--- config.mk ---
export PLATFORM = ihp-sg13g2
export DESIGN_NAME = req_queue_bank
export DESIGN_NICKNAME = d
export VERILOG_FILES = /design/src/rtl/req_queue_bank.sv
export SDC_FILE = /design/constraint.sdc
export NUM_CORES = 1
export LEC_CHECK = 0
export ABC_AREA = 1
export CAP_MARGIN = 0
export CORE_ASPECT_RATIO = 0.5
export CORE_MARGIN = 25
export CORE_UTILIZATION = 45
export CTS_CLUSTER_SIZE = 6
export DETAILED_ROUTE_END_ITERATION = 10
export DONT_BUFFER_PORTS = 1
export PLACE_DENSITY_LB_ADDON = 0.25
export SLEW_MARGIN = 40
export SYNTH_ARGS = -nofsm -noshare
export SYNTH_HDL_FRONTEND = slang
export SYNTH_SLANG_ARGS = --single-unit
--- constraint.sdc ---
create_clock -name clk -period 1.65 [get_ports clk]
set_clock_uncertainty 0.1 [all_clocks]
set_input_delay 0.165 -clock clk [delete_from_list [all_inputs] [get_ports clk]]
set_output_delay 0.165 -clock clk [all_outputs]
set_load 0.02 [all_outputs]
--- src/rtl/req_queue_bank.sv ---
// Purpose : bank of per-requester FIFOs feeding a round-robin arbiter; a grant pops one word.
// Latency : push -> reqs 1 cycle; grant -> out_valid/out_data/out_src registered, 1 cycle.
// Backpres: push while full is dropped (full_o is registered); grants to empty queues are ignored.
//
// Ports
//   clk, rst            clock (rising edge) and asynchronous active-low reset
//   push_i/push_data_i  per-queue push strobe and data (queue i at [i*DW +: DW])
//   full_o / reqs_o     per-queue full and non-empty flags, decoded from registered counts
//   grants_i/any_grant_i  arbiter grant vector and its any-grant flag
//   out_valid_o/out_data_o/out_src_o  popped word, 1-cycle valid pulse, source index
//   err_o               (only with QBANK_ERR_STATUS_EN) sticky overflow [REQS-1:0]
//                       and spurious-grant [2*REQS-1:REQS] flags
//
// Optional feature: define QBANK_ERR_STATUS_EN to add err_o.

// Purpose : single-clock FIFO storage with pointer/count bookkeeping.
// Latency : write visible at head one cycle after push when empty.
// Backpres: none inside; the caller must only push when not full and pop when not empty.
module qbank_fifo #(
  parameter int DW    = 8,
  parameter int DEPTH = 4
) (
  input  logic                   clk,
  input  logic                   rst,
  input  logic                   push,
  input  logic [DW-1:0]          push_data,
  input  logic                   pop,
  output logic [DW-1:0]          head,
  output logic [$clog2(DEPTH):0] count
);

  localparam int AW = $clog2(DEPTH);

  logic [DW-1:0] mem [DEPTH];
  logic [AW-1:0] wr_ptr;
  logic [AW-1:0] rd_ptr;

  // DEPTH is a power of two, so pointers wrap DEPTH-1 -> 0 by natural overflow.
  always_ff @(posedge clk or negedge rst) begin
    if (!rst) begin
      wr_ptr <= '0;
      rd_ptr <= '0;
      count  <= '0;
    end else begin
      if (push) wr_ptr <= wr_ptr + 1'b1;
      if (pop)  rd_ptr <= rd_ptr + 1'b1;
      case ({push, pop})
        2'b10:   count <= count + 1'b1;
        2'b01:   count <= count - 1'b1;
        default: count <= count;
      endcase
    end
  end

  // Storage needs no reset: an entry is only read after it has been written,
  // because a pop requires a non-zero count.
  always_ff @(posedge clk) begin
    if (push) mem[wr_ptr] <= push_data;
  end

  assign head = mem[rd_ptr];

endmodule

module req_queue_bank #(
  parameter int REQS  = 4,
  parameter int DW    = 8,
  parameter int DEPTH = 4
) (
  input  logic                    clk,
  input  logic                    rst,
  input  logic [REQS-1:0]         push_i,
  input  logic [REQS*DW-1:0]      push_data_i,
  output logic [REQS-1:0]         full_o,
  output logic [REQS-1:0]         reqs_o,
  input  logic [REQS-1:0]         grants_i,
  input  logic                    any_grant_i,
  output logic                    out_valid_o,
  output logic [DW-1:0]           out_data_o,
  output logic [$clog2(REQS)-1:0] out_src_o
`ifdef QBANK_ERR_STATUS_EN
  ,
  output logic [2*REQS-1:0]       err_o
`endif
);

  localparam int SW = $clog2(REQS);
  localparam int CW = $clog2(DEPTH) + 1;

  logic [CW-1:0]   count [REQS];
  logic [DW-1:0]   head  [REQS];
  logic [REQS-1:0] push_acc;
  logic [REQS-1:0] pop_vec;
  logic [SW-1:0]   sel;
  logic            sel_hit;
  logic            pop_ok;

  // full_o is the pre-edge flag, so a push to a full queue is dropped even
  // when the same queue pops at this edge.
  assign push_acc = push_i & ~full_o;

  // Lowest set grant bit is the only candidate; a multi-hot grant never pops
  // a higher index, even if the lowest candidate turns out to be empty.
  always_comb begin
    sel     = '0;
    sel_hit = 1'b0;
    for (int i = REQS - 1; i >= 0; i--) begin
      if (grants_i[i]) begin
        sel     = SW'(i);
        sel_hit = 1'b1;
      end
    end
  end

  // reqs_o is registered state, so a same-edge push to an empty queue is not
  // visible here and the grant is ignored (no bypass).
  assign pop_ok = any_grant_i & sel_hit & reqs_o[sel];

  always_comb begin
    pop_vec = '0;
    if (pop_ok) pop_vec[sel] = 1'b1;
  end

  for (genvar g = 0; g < REQS; g++) begin : g_q
    qbank_fifo #(
      .DW    (DW),
      .DEPTH (DEPTH)
    ) u_fifo (
      .clk       (clk),
      .rst       (rst),
      .push      (push_acc[g]),
      .push_data (push_data_i[g*DW +: DW]),
      .pop       (pop_vec[g]),
      .head      (head[g]),
      .count     (count[g])
    );

    assign reqs_o[g] = (count[g] != '0);
    assign full_o[g] = (count[g] == CW'(DEPTH));
  end

  // Data and source hold their last values between pops; only valid pulses.
  always_ff @(posedge clk or negedge rst) begin
    if (!rst) begin
      out_valid_o <= 1'b0;
      out_data_o  <= '0;
      out_src_o   <= '0;
    end else begin
      out_valid_o <= pop_ok;
      if (pop_ok) begin
        out_data_o <= head[sel];
        out_src_o  <= sel;
      end
    end
  end

`ifdef QBANK_ERR_STATUS_EN
  logic [REQS-1:0] ovf_evt;
  logic [REQS-1:0] spur_evt;

  // Spurious grant is flagged per bit, independent of the lowest-index pick.
  assign ovf_evt  = push_i & full_o;
  assign spur_evt = grants_i & ~reqs_o & {REQS{any_grant_i}};

  always_ff @(posedge clk or negedge rst) begin
    if (!rst) begin
      err_o <= '0;
    end else begin
      err_o <= err_o | {spur_evt, ovf_evt};
    end
  end
`endif

endmodule

Word level (Yosys, flattened, before mapping)
Memories as Yosys holds them, arrays and structs flattened.
Index checks and enable logic that the tools add are counted.
{ "word_totals": {"memories": 4, "out_inout_bits": 19, "reg_bits": 39, "wordCells": 92, "mem_bits_rw": 128, "input_bits": 43} }
{ "memory_table": {"columns": ["memory", "words", "word_bits", "read_ports", "rd_ports_with_merged_regs", "write_ports", "line_no", "source"], "rows": [
  ["g_q[0].u_fifo.mem", 4, 8, 1, 0, 1, "34", "logic [DW-1:0] mem [DEPTH];"],
  ["g_q[1].u_fifo.mem", 4, 8, 1, 0, 1, "34", null],
  ["g_q[2].u_fifo.mem", 4, 8, 1, 0, 1, "34", null],
  ["g_q[3].u_fifo.mem", 4, 8, 1, 0, 1, "34", null]
]} }
{ "classes": {"bitwise_logic": 5, "eq_ne": 12, "order_cmp": 3, "n_mux": 28, "n_reduce_logical": 9, "n_addsub": 16} }
{ "ops": {"columns": ["op", "count"], "rows": [
  ["$pmux 3 s2", 4],
  ["$add 2x1->2 const B", 8],
  ["$bmux 8 s2", 1],
  ["$mux 8", 2],
  ["$mux 1", 14],
  ["$add 3x1->3 const B", 4],
  ["$eq 3x3->1 const B", 4],
  ["$reduce_bool 3->1", 4],
  ["$sub 3x1->3 const B", 4],
  ["$eq 2x1->1 const B", 4],
  ["$eq 2x2->1 const B", 4],
  ["$mux 2", 4],
  ["$reduce_bool 2->1", 4],
  ["$and 4x4->4", 1],
  ["$mux 4", 1],
  ["$not 4->4", 1],
  ["$ge 3x3->1 const B", 1],
  ["$lt 2x3->1 const B", 1],
  ["$not 2->3", 1],
  ["$and 1x1->1", 2],
  ["$bmux 1 s2", 1],
  ["$demux 1 s2", 1],
  ["$ge 2x1->1 const B", 1],
  ["$logic_and 1x1->1", 1]
]} }

Depth between registers and ports, before layout
Gate-level depths: netlist (run 1).
{ "depth": {"word_depth": 11, "mapped_depth": 13, "ltp_nobuf": 13} }

Cells and area by module
A second synthesis (run 1) with hierarchy kept.
{ "hier_totals": {"cells_unflattened": 927, "hier_area_um2": 14782.5} }
{ "modules_own_cells": {"columns": ["module", "area_per_inst_um2", "cells_per_inst", "seq_area_each_um2", "instances"], "rows": [
  ["qbank_fifo (g_q[2].u_fifo ...)", 3263.8, 193, 1910.6, 2],
  ["qbank_fifo (g_q[1].u_fifo)", 3254.7, 194, 1910.6, 1],
  ["qbank_fifo (g_q[0].u_fifo)", 3251.1, 193, 1910.6, 1],
  ["req_queue_bank", 1749.1, 154, 538.9, 1]
]} }

Least setup slack after synthesis (run 1)
OpenSTA, ideal clock, no wires.
{ "synth_path": {"path_kind": "flip-flop to flip-flop", "start": "register g_q[3].u_fifo.count[0]", "end": "memory g_q[3].u_fifo.mem[2][6]", "arrival_time_ps": 1044, "n_path_buf": 2, "required_time_ps": 1422, "setup_time_ps": 128, "stages_incl_launch_ff": 8, "path_slack_ps": 378, "path_cell_list": "dfrbpq_1 > nor3_1 > nor2_2 > nand3_1 > buf_2 > buf_2 > nand2_1 > o21ai_1"} }
{ "synth_via": {"elab_chain_len": 5} }
{ "synth_rtl": {"columns": ["element", "line_no", "source"], "rows": [
  ["start, declared", "29", "output logic [$clog2(DEPTH):0] count"],
  ["start signal, assigned", "48", "2'b10: count <= count + 1'b1;"],
  ["start signal, assigned", "49", "2'b01: count <= count - 1'b1;"],
  ["start signal, assigned", "50", "default: count <= count;"],
  ["$eq 3x3->1", "139", "assign full_o[g] = (count[g] == CW'(DEPTH));"],
  ["via full_o[3]", "74", "output logic [REQS-1:0] full_o,"],
  ["$not 4->4", "100", "assign push_acc = push_i & ~full_o;"],
  ["$and 4x4->4", "100", null],
  ["$mux 1", "58", "if (push) mem[wr_ptr] <= push_data;"],
  ["$mux 1 (implied by the code)", "58", null],
  ["end, declared", "34", null]
]} }
The timed path passes the listed nets, and every way through them passes these cells.

Worst setup path in the final report (run 1)
{ "layout_path": {"start": "input grants_i[2]", "end": "register g_q[0].u_fifo.rd_ptr[0]"} }
{ "layout_via": {"elab_chain_len": 8} }
{ "layout_rtl": {"columns": ["element", "line_no", "source"], "rows": [
  ["start, declared", "76", "input logic [REQS-1:0] grants_i,"],
  ["$mux 2 (3 in series)", "108", "if (grants_i[i]) begin"],
  ["$lt 2x3->1 (implied by the code) / $ge 2x1->1 (equally long branches)", "121", "if (pop_ok) pop_vec[sel] = 1'b1;"],
  ["$logic_and 1x1->1 (implied by the code)", "121", null],
  ["$mux 1 (implied by the code)", "121", null],
  ["$demux 1 s2", "121", null],
  ["$mux 4 (*)", "121", null],
  ["end signal, assigned", "46", "if (pop) rd_ptr <= rd_ptr + 1'b1;"],
  ["end, declared", "36", "logic [AW-1:0] rd_ptr;"]
]} }
Every way passes the cells marked *; elsewhere a longest branch is shown, timed or not. The select of a mux whose other input is x is not followed.
A chain may end at the register's enable or synchronous reset.

==> results of run 1 <==
-- per-stage QoR --
step | std cells | utilization [%]
after global routing | 1190 | 56.5
after detailed placement | 1082 | 49.2
final | 1190 | 56.5
after floorplan | 1063 | -
after CTS | 1182 | 56.3
after global placement | 1082 | 49.2
-- layer usage --
layer	vias to the layer above	share of wire (%)	global-route usage [%]	wire, um
Metal3	101	43	10.7	11900
Metal5	-	0	0	0
Metal1	3542	-	-	-
Metal4	0	1.8	0	496
Metal2	2942	55	16.7	15200
-- state kept, by name (all words and copies together), names as in the netlist --
register	flops
g_q.u_fifo.mem	128
g_q.u_fifo.count	12
g_q.u_fifo.rd_ptr	8
g_q.u_fifo.wr_ptr	8
out_data_o	8
out_src_o	2
out_valid_o	1
-- worst max-delay path: stages --
cell and delay, ps:
dlygate4sd3_1 410, o21ai_1 190, nand3_1 180, nand2_2 110
nand3_1 150, xnor2_1 130, dlygate4sd3_1 390
-- placed cells by master (no fill, tap or decap), drive strengths merged, types with 38 or more instances in the layout --
cell type,instances
nand2,193
o21ai,192
dfrbpq,167
tiehi,128
buf,127
inv,116
nand3,49
a21oi,48
dlygate4sd3,43
nand2b,38
-- final cells by class --
cell class                 instances  area (sq um)
fill                            1750         13900
sequential                       167          8180
multi-input combinational        608          5430
clock buffer                      49          1500
timing repair buffer             122          1320
tie                              128           929
inverter                         109           621
clock inverter                     7          38.1
-- cells by family (layout without fill, tap and decap cells) --
logic type,Yosys count,after routing,synth area share [%]
compound gates,252,252,15.7
xor+xnor,22,22,2.16
buf+inv,160,287,7.99
flops,167,167,55.3
mux,4,4,0.491
other cells,1,128,0.0491
simple gates,330,330,18.3
-- final timing paths --
check | cells after the start | slack [ps] | to | start
max | 7 | 70 | g_q[0].u_fifo.rd_ptr[0]$_DFFE_PN0P_ | grants_i[2]
min | 5 | 30 | g_q[1].u_fifo.count[2]$_DFFE_PN0P_ | grants_i[1]
max reg2reg | 7 | 140 | g_q[0].u_fifo.rd_ptr[0]$_DFFE_PN0P_ | g_q[0].u_fifo.count[0]$_DFFE_PN0P_
min reg2reg | 2 | 180 | g_q[3].u_fifo.mem[1][5]$_DFFE_PP_ | g_q[3].u_fifo.mem[1][5]$_DFFE_PP_
max in group asynchronous | 5 | 210 | g_q[1].u_fifo.count[1]$_DFFE_PN0P_ | rst
min in group asynchronous | 2 | 400 | out_src_o[1]$_DFFE_PN0P_ | rst
-- where the power goes --
part / switching (W) / total (W) / internal (W)
Combinational: 0.00235 / 0.00390 / 0.00154
Clock: 0.00136 / 0.00425 / 0.00289
Sequential: 0.000803 / 0.00887 / 0.00806
Total: 0.00452 / 0.0170 / 0.0125
-- repair_timing --
item,in CTS,in global routing
setup buffers,0,2
endpoints found under the hold margin,195,0
hold buffers,44,0
resized for setup,0,3
endpoints found under the setup margin,0,6
==> impl_results.md, run 1 <==
- Status: complete, but fails checks
- Failing checks: fanout limit
- Hpwl dp: between 20000 and 25000 um
- Vias in the first global route: ~6600
- Avg Inst Size Synth: around 16 sq um
- Max-fanout violation count: 1
- Drt drc: 0
- Netlist cell types: 31
- Clock latency on the worst-skew pair: between 300 and 400 ps
- Die Ht: 178 um
- Max Freq: ~630 MHz
- Startpoint Class: primary input
- Placed Area: 15700 sq um
- Iter 0 DRT Violations: between 200 and 300
- Gr ovfl total: 0
- Clock tree buffer depth: 3
- Yosys top cell area share: 55.3%
- Synth Instances: 936
- Worst VDD drop: around 28000 uV
- Final Wtd Congestion: around 0.47
- Final Power: 0.0170 W
- Fraction of layout instances using a drive strength above 1: under 10%
- Lkg Pwr: 978 nW
- Crit Path Max Fanout: 5
- Number of synthesized register bits: 167
- Crit path DAT: approximately 1700 ps
- CTS clk-pin slew, worst paths: about 30 ps
- Setup WS post-layout: 71.4 ps
- Worst min-delay path class: primary input to register
- Row cnt: 33
- Antenna Cells: 0
- Synth cell count leaders: o21ai_1 (192), nand2_1 (176), dfrbpq_1 (167)
- Initial core utilization: roughly 46%
- Die Span X: between 300 and 400 um
- WL/cell: about 23 um
- Root Buffer: buf_8
- Min Hold Slack: approximately 32 ps
- Yosys top cell by area: dfrbpq_1
- Synthesized cell area: between 10000 and 15000 sq um
- Pre-CTS WS: around 170 ps
- Nets: around 1200
- First-pass GRT wire length: roughly 43000 um
- Critical path class: primary input to register
- Top_reg_cell synth: dfrbpq_1
- CTS Buf Count: between 40 and 50
- Final Critical Period: between 1500 and 2000 ps
- Rel. slew slack: around 86%
- Full die area: 54600 sq um
- Number of tapcells: 0
- Pins Over Slew Limit: 0
- Clock sink count: approximately 170
- Final Hold Viols: 0
- Tot GR Track Use: approximately 6.7%
- Final Cycle Share: ~96%
- Required @ worst endpoint: roughly 1800 ps
- Final setup violation count: 0
- Top cells by area, synth: dfrbpq_1 (55%), o21ai_1 (12%), nand2_1 (8.6%), inv_1 (3.7%), nand3_1 (3.0%)
- Post-synthesis sequential area ratio: 55.3%
- DR vias: between 6000 and 7000
- Initial antenna violation count: 0
- Core Box Area: about 32000 sq um
- Power density cells: 944 nW/um^2
- Io pins: 62
- Area grow syn2layout: 21.8%
- H-tree levels: 5
- Buffers on Ports: 0
- CP Capture Type: register
- Largest net degree at the start of global routing: 40
- CTS tree: built
- Measured slew at the worst slew-check pin: about 340 ps
- Total wire length: between 20000 and 30000 um
- YS warnings: 1
- RSZ-0062 raised after global routing: false
- Setup TNS: 0 ps
- DRT Pass-1 Iters: 4
- Antenna-violating nets left: 0
- Max_cap viols: 0
- Final Instance Area: around 18000 sq um
- Most frequent cell after synthesis: o21ai_1
- DR vias/cell: 5.53
(Power assumes the default switching activity.)
==> inputs of run 2 (changes only) <==
SYNTH_HIERARCHICAL = 1   (was not set)
==> run 2 against run 1 <==
Effect of this change:
- die area is essentially flat
- register-to-register slack gained 40 ps
- the run still ends with fanout limit unresolved
- area after synthesis is essentially flat
- critical path type is now register to register
- non-clock buffer count grew 3
- final area shrank 0.83%
- combinational power shrank 6.2%
- wire length shrank 3.4%
- critical path depth grew 5
- largest cell class unchanged
- clock power shrank 0.9%
==> impl_results.md, run 2 <==
- Setup WS post-layout: between 150 and 200 ps
- Die Span X: 306 um
- Switch share: a little over a quarter
- Most frequent cell after synthesis: nand2_1
- Seq pwr share: ~53%
- Hpwl dp: between 15000 and 20000 um
- Hold Path Origin: push_i[3]
- Yosys top cell area share: 55.3%
- CP Capture Type: register
- R2R cell count: 12
- Post-synthesis mux area share: 0%
- Nets: between 1000 and 1500
- Max-fanout violation count: 1
- Iter 0 DRT Violations: between 300 and 400
- Pins Over Slew Limit: 0
- Clock sink count: roughly 170
- Avg Inst Size Synth: around 16 sq um
- Setup TNS: 0 ps
- Worst VDD drop: between 10000 and 15000 uV
- Post-synthesis sequential area ratio: a little under three fifths
- Yosys top cell by area: dfrbpq_1
- Worst min-delay path class: primary input to register
- Switch Pwr: between 0.004 and 0.005 W
- Full die area: 54600 sq um
- P_int: about 0.012 W
- Multi-input gate area: between 5000 and 6000 sq um
- Critical path class: register to register
- Synth Instances: approximately 930
- Pre-CTS WS: 96.3 ps
- First-pass GRT wire length: approximately 43000 um
- Final Critical Period: ~1500 ps
- Buffers on Ports: 0
- Top_reg_cell synth: dfrbpq_1
- Fill cells: 1751
- Required @ worst endpoint: around 1800 ps
- Netlist cell types: 23
- Synth cell count leaders: nand2_1 (266), dfrbpq_1 (167), o21ai_1 (129)
- Final Hold Viols: 0
- Total wire length: approximately 27000 um
- Initial antenna violation count: 0
- Max Freq: a little under 700 MHz
- Final Cycle Share: around nine tenths
- Simple-gate share of the synthesized area: about a fifth
- Core Box Area: around 32000 sq um
- CTS tree: built
- Xor/xnor share of the synthesized area: approximately 2.3%
- Number of synthesized register bits: between 150 and 200
- Startpoint Class: register
- Largest register FFs: about 130
- Worst reg2reg startpoint: g_q[3].u_fifo/count[0]$_DFFE_PN0P_
- Commonest non-fill, non-tap cells in the layout: nand2_1 (266), dfrbpq_1 (165), o21ai_1 (129), tiehi (128), buf_1 (79)
- Antenna Cells: 0
- Initial core utilization: 46.3%
- Tot GR Track Use: 6.62%
- DR vias/cell: 5.55
- CTS Buf Count: between 40 and 50
- H-tree levels: 5
- Crit path DAT: about 1600 ps
- Max_cap viols: 0
- Failing checks: fanout limit
- Number of tapcells: 0
- Top cells by area, synth: dfrbpq_1 (55%), nand2_1 (13%), o21ai_1 (7.9%), a21oi_1 (4.2%), nand3_1 (2.8%)
- Top Registers: g_q.u_fifo/mem x128, g_q.u_fifo/count x12
- Drt drc: 0
- Reg-to-Reg End: g_q[3].u_fifo/count[2]$_DFFE_PN0P_
- Fraction of layout instances using a drive strength above 1: under 10%
- CTS clk-pin slew, worst paths: about 30 ps
- RSZ-0062 raised after global routing: false
- Status: complete, but fails checks
- Vias in the first global route: 6952
- FF+latch area: 8180 sq um
- Io pins: between 60 and 70
- Synthesized cell area: 14800 sq um
- Hold Path End: g_q[3].u_fifo/wr_ptr[0]$_DFFE_PN0P_
- Register with the most flip-flops: g_q.u_fifo/mem
- Placed instance count: between 1000 and 1500
- Clk network pwr share: 25.2%
- DRT Pass-1 Iters: 4
- Gr ovfl total: 0
- Crit Path Max Fanout: 6
- Combinational share of power: between 20% and 30%
- Die Ht: 178 um
- Commonest non-fill, non-tap cell in the layout: nand2_1
- Measured slew at the worst slew-check pin: around 350 ps
- DR vias: between 6000 and 7000
- Finished Layout Cells: 1186
- Largest net degree at the start of global routing: 40
- Row cnt: 33
- Area grow syn2layout: 20.9%
- Clock latency on the worst-skew pair: about 370 ps
- Lkg Pwr: 985 nW
- Power density cells: between 900 and 1000 nW/um^2
- Reg-to-reg slack, setup: ~180 ps
- Rel. slew slack: between 80 and 90%
- Post-synthesis compound-gate area fraction: 14.5%
- Clock tree buffer depth: 3
- Hold path cells: 3
- Largest family of logic cells by synthesized area: simple AND/OR/NAND/NOR gates
- YS warnings: 7
- Final Wtd Congestion: around 0.47
- Antenna-violating nets left: 0
- Final setup violation count: 0
- Root Buffer: buf_8
- WL/cell: between 20 and 25 um
==> run 2: layout make-up <==
cell class              count  area share, %
clock buffers              49           8.42
clock inverters             7          0.213
inverters                  74           2.44
multi-input cells         636           30.7
flip-flops and latches    167           45.8
tie cells                 128           5.20
repair buffers            125           7.21
==> run 2: critical path, cell delays in order (launching register included) <==
cell      delay (ps)
dfrbpq_1         230
nor2_1            70
nand2_1           50
nor2b_1          100
nor2_1            50
nand2_2           50
nand2_2          130
nor2_2           130
inv_1             50
nor2_1           120
nand3_1          110
nand2_1           70
xnor2_1           80
==> run 2: through the flow <==
step | total power (W) | util (%) | hold WS, ps | cell area [sq um]
5_1_grt | 0.0177 | 56.0 | 16.4 | 17900
4_1_cts | 0.0168 | 55.8 | 3.45 | 17800
3_5_place_dp | 0.0125 | 48.9 | 181 | 15600
6_report | 0.0167 | 56.0 | 21.6 | 17900
3_3_place_gp | 0.0124 | 48.9 | 178 | 15600
2_1_floorplan | 0.0115 | - | 162 | 15700
==> run 2: kinds of logic after synthesis <==
family	after synthesis
buf+inv	120
other cells	4
flops	167
compound gates	230
xor+xnor	23
simple gates	383
==> run 2: layer usage <==
layer | GRT usage [%] | wire length (um)
Metal3 | 10.9 | 11700
Metal5 | 0 | 39
Metal4 | 0 | 431
Metal2 | 16.1 | 14500
==> run 2: power groups by stage <==
stage	Sequential (W)	Combinational (W)	Clock [W]
after global routing	0.00902	0.00422	0.00445
final	0.00886	0.00366	0.00421
after floorplan	0.00862	0.00289	0
after global placement	0.00888	0.00348	0
after detailed placement	0.00891	0.00358	0
after CTS	0.00887	0.00368	0.00427
==> run 2: worst max path at each step <==
| stage | cells past startpoint | slack (ps) | start | to |
|---|---|---|---|---|
| 6_report | 12 | 180 | g_q[3].u_fifo/count[0]$_DFFE_PN0P_ | g_q[3].u_fifo/count[2]$_DFFE_PN0P_ |
| 2_1_floorplan | 13 | 170 | grants_i[2] | g_q[3].u_fifo/count[2]$_DFFE_PN0P_ |
| 3_5_place_dp | 13 | 100 | g_q[2].u_fifo/count[0]$_DFFE_PN0P_ | g_q[0].u_fifo/count[2]$_DFFE_PN0P_ |
| 4_1_cts | 13 | 100 | g_q[2].u_fifo/count[0]$_DFFE_PN0P_ | g_q[3].u_fifo/count[2]$_DFFE_PN0P_ |
| 3_3_place_gp | 13 | 180 | g_q[2].u_fifo/count[0]$_DFFE_PN0P_ | g_q[0].u_fifo/count[2]$_DFFE_PN0P_ |
| 5_1_grt | 11 | 0.3 | g_q[0].u_fifo/count[0]$_DFFE_PN0P_ | g_q[2].u_fifo/count[2]$_DFFE_PN0P_ |
==> run 2: what timing repair did <==
action,CTS,global route
endpoints found under the setup margin,0,7
gates resized for setup,0,5
setup buffers,0,1
hold buffers,39,0
endpoints found under the hold margin,173,0
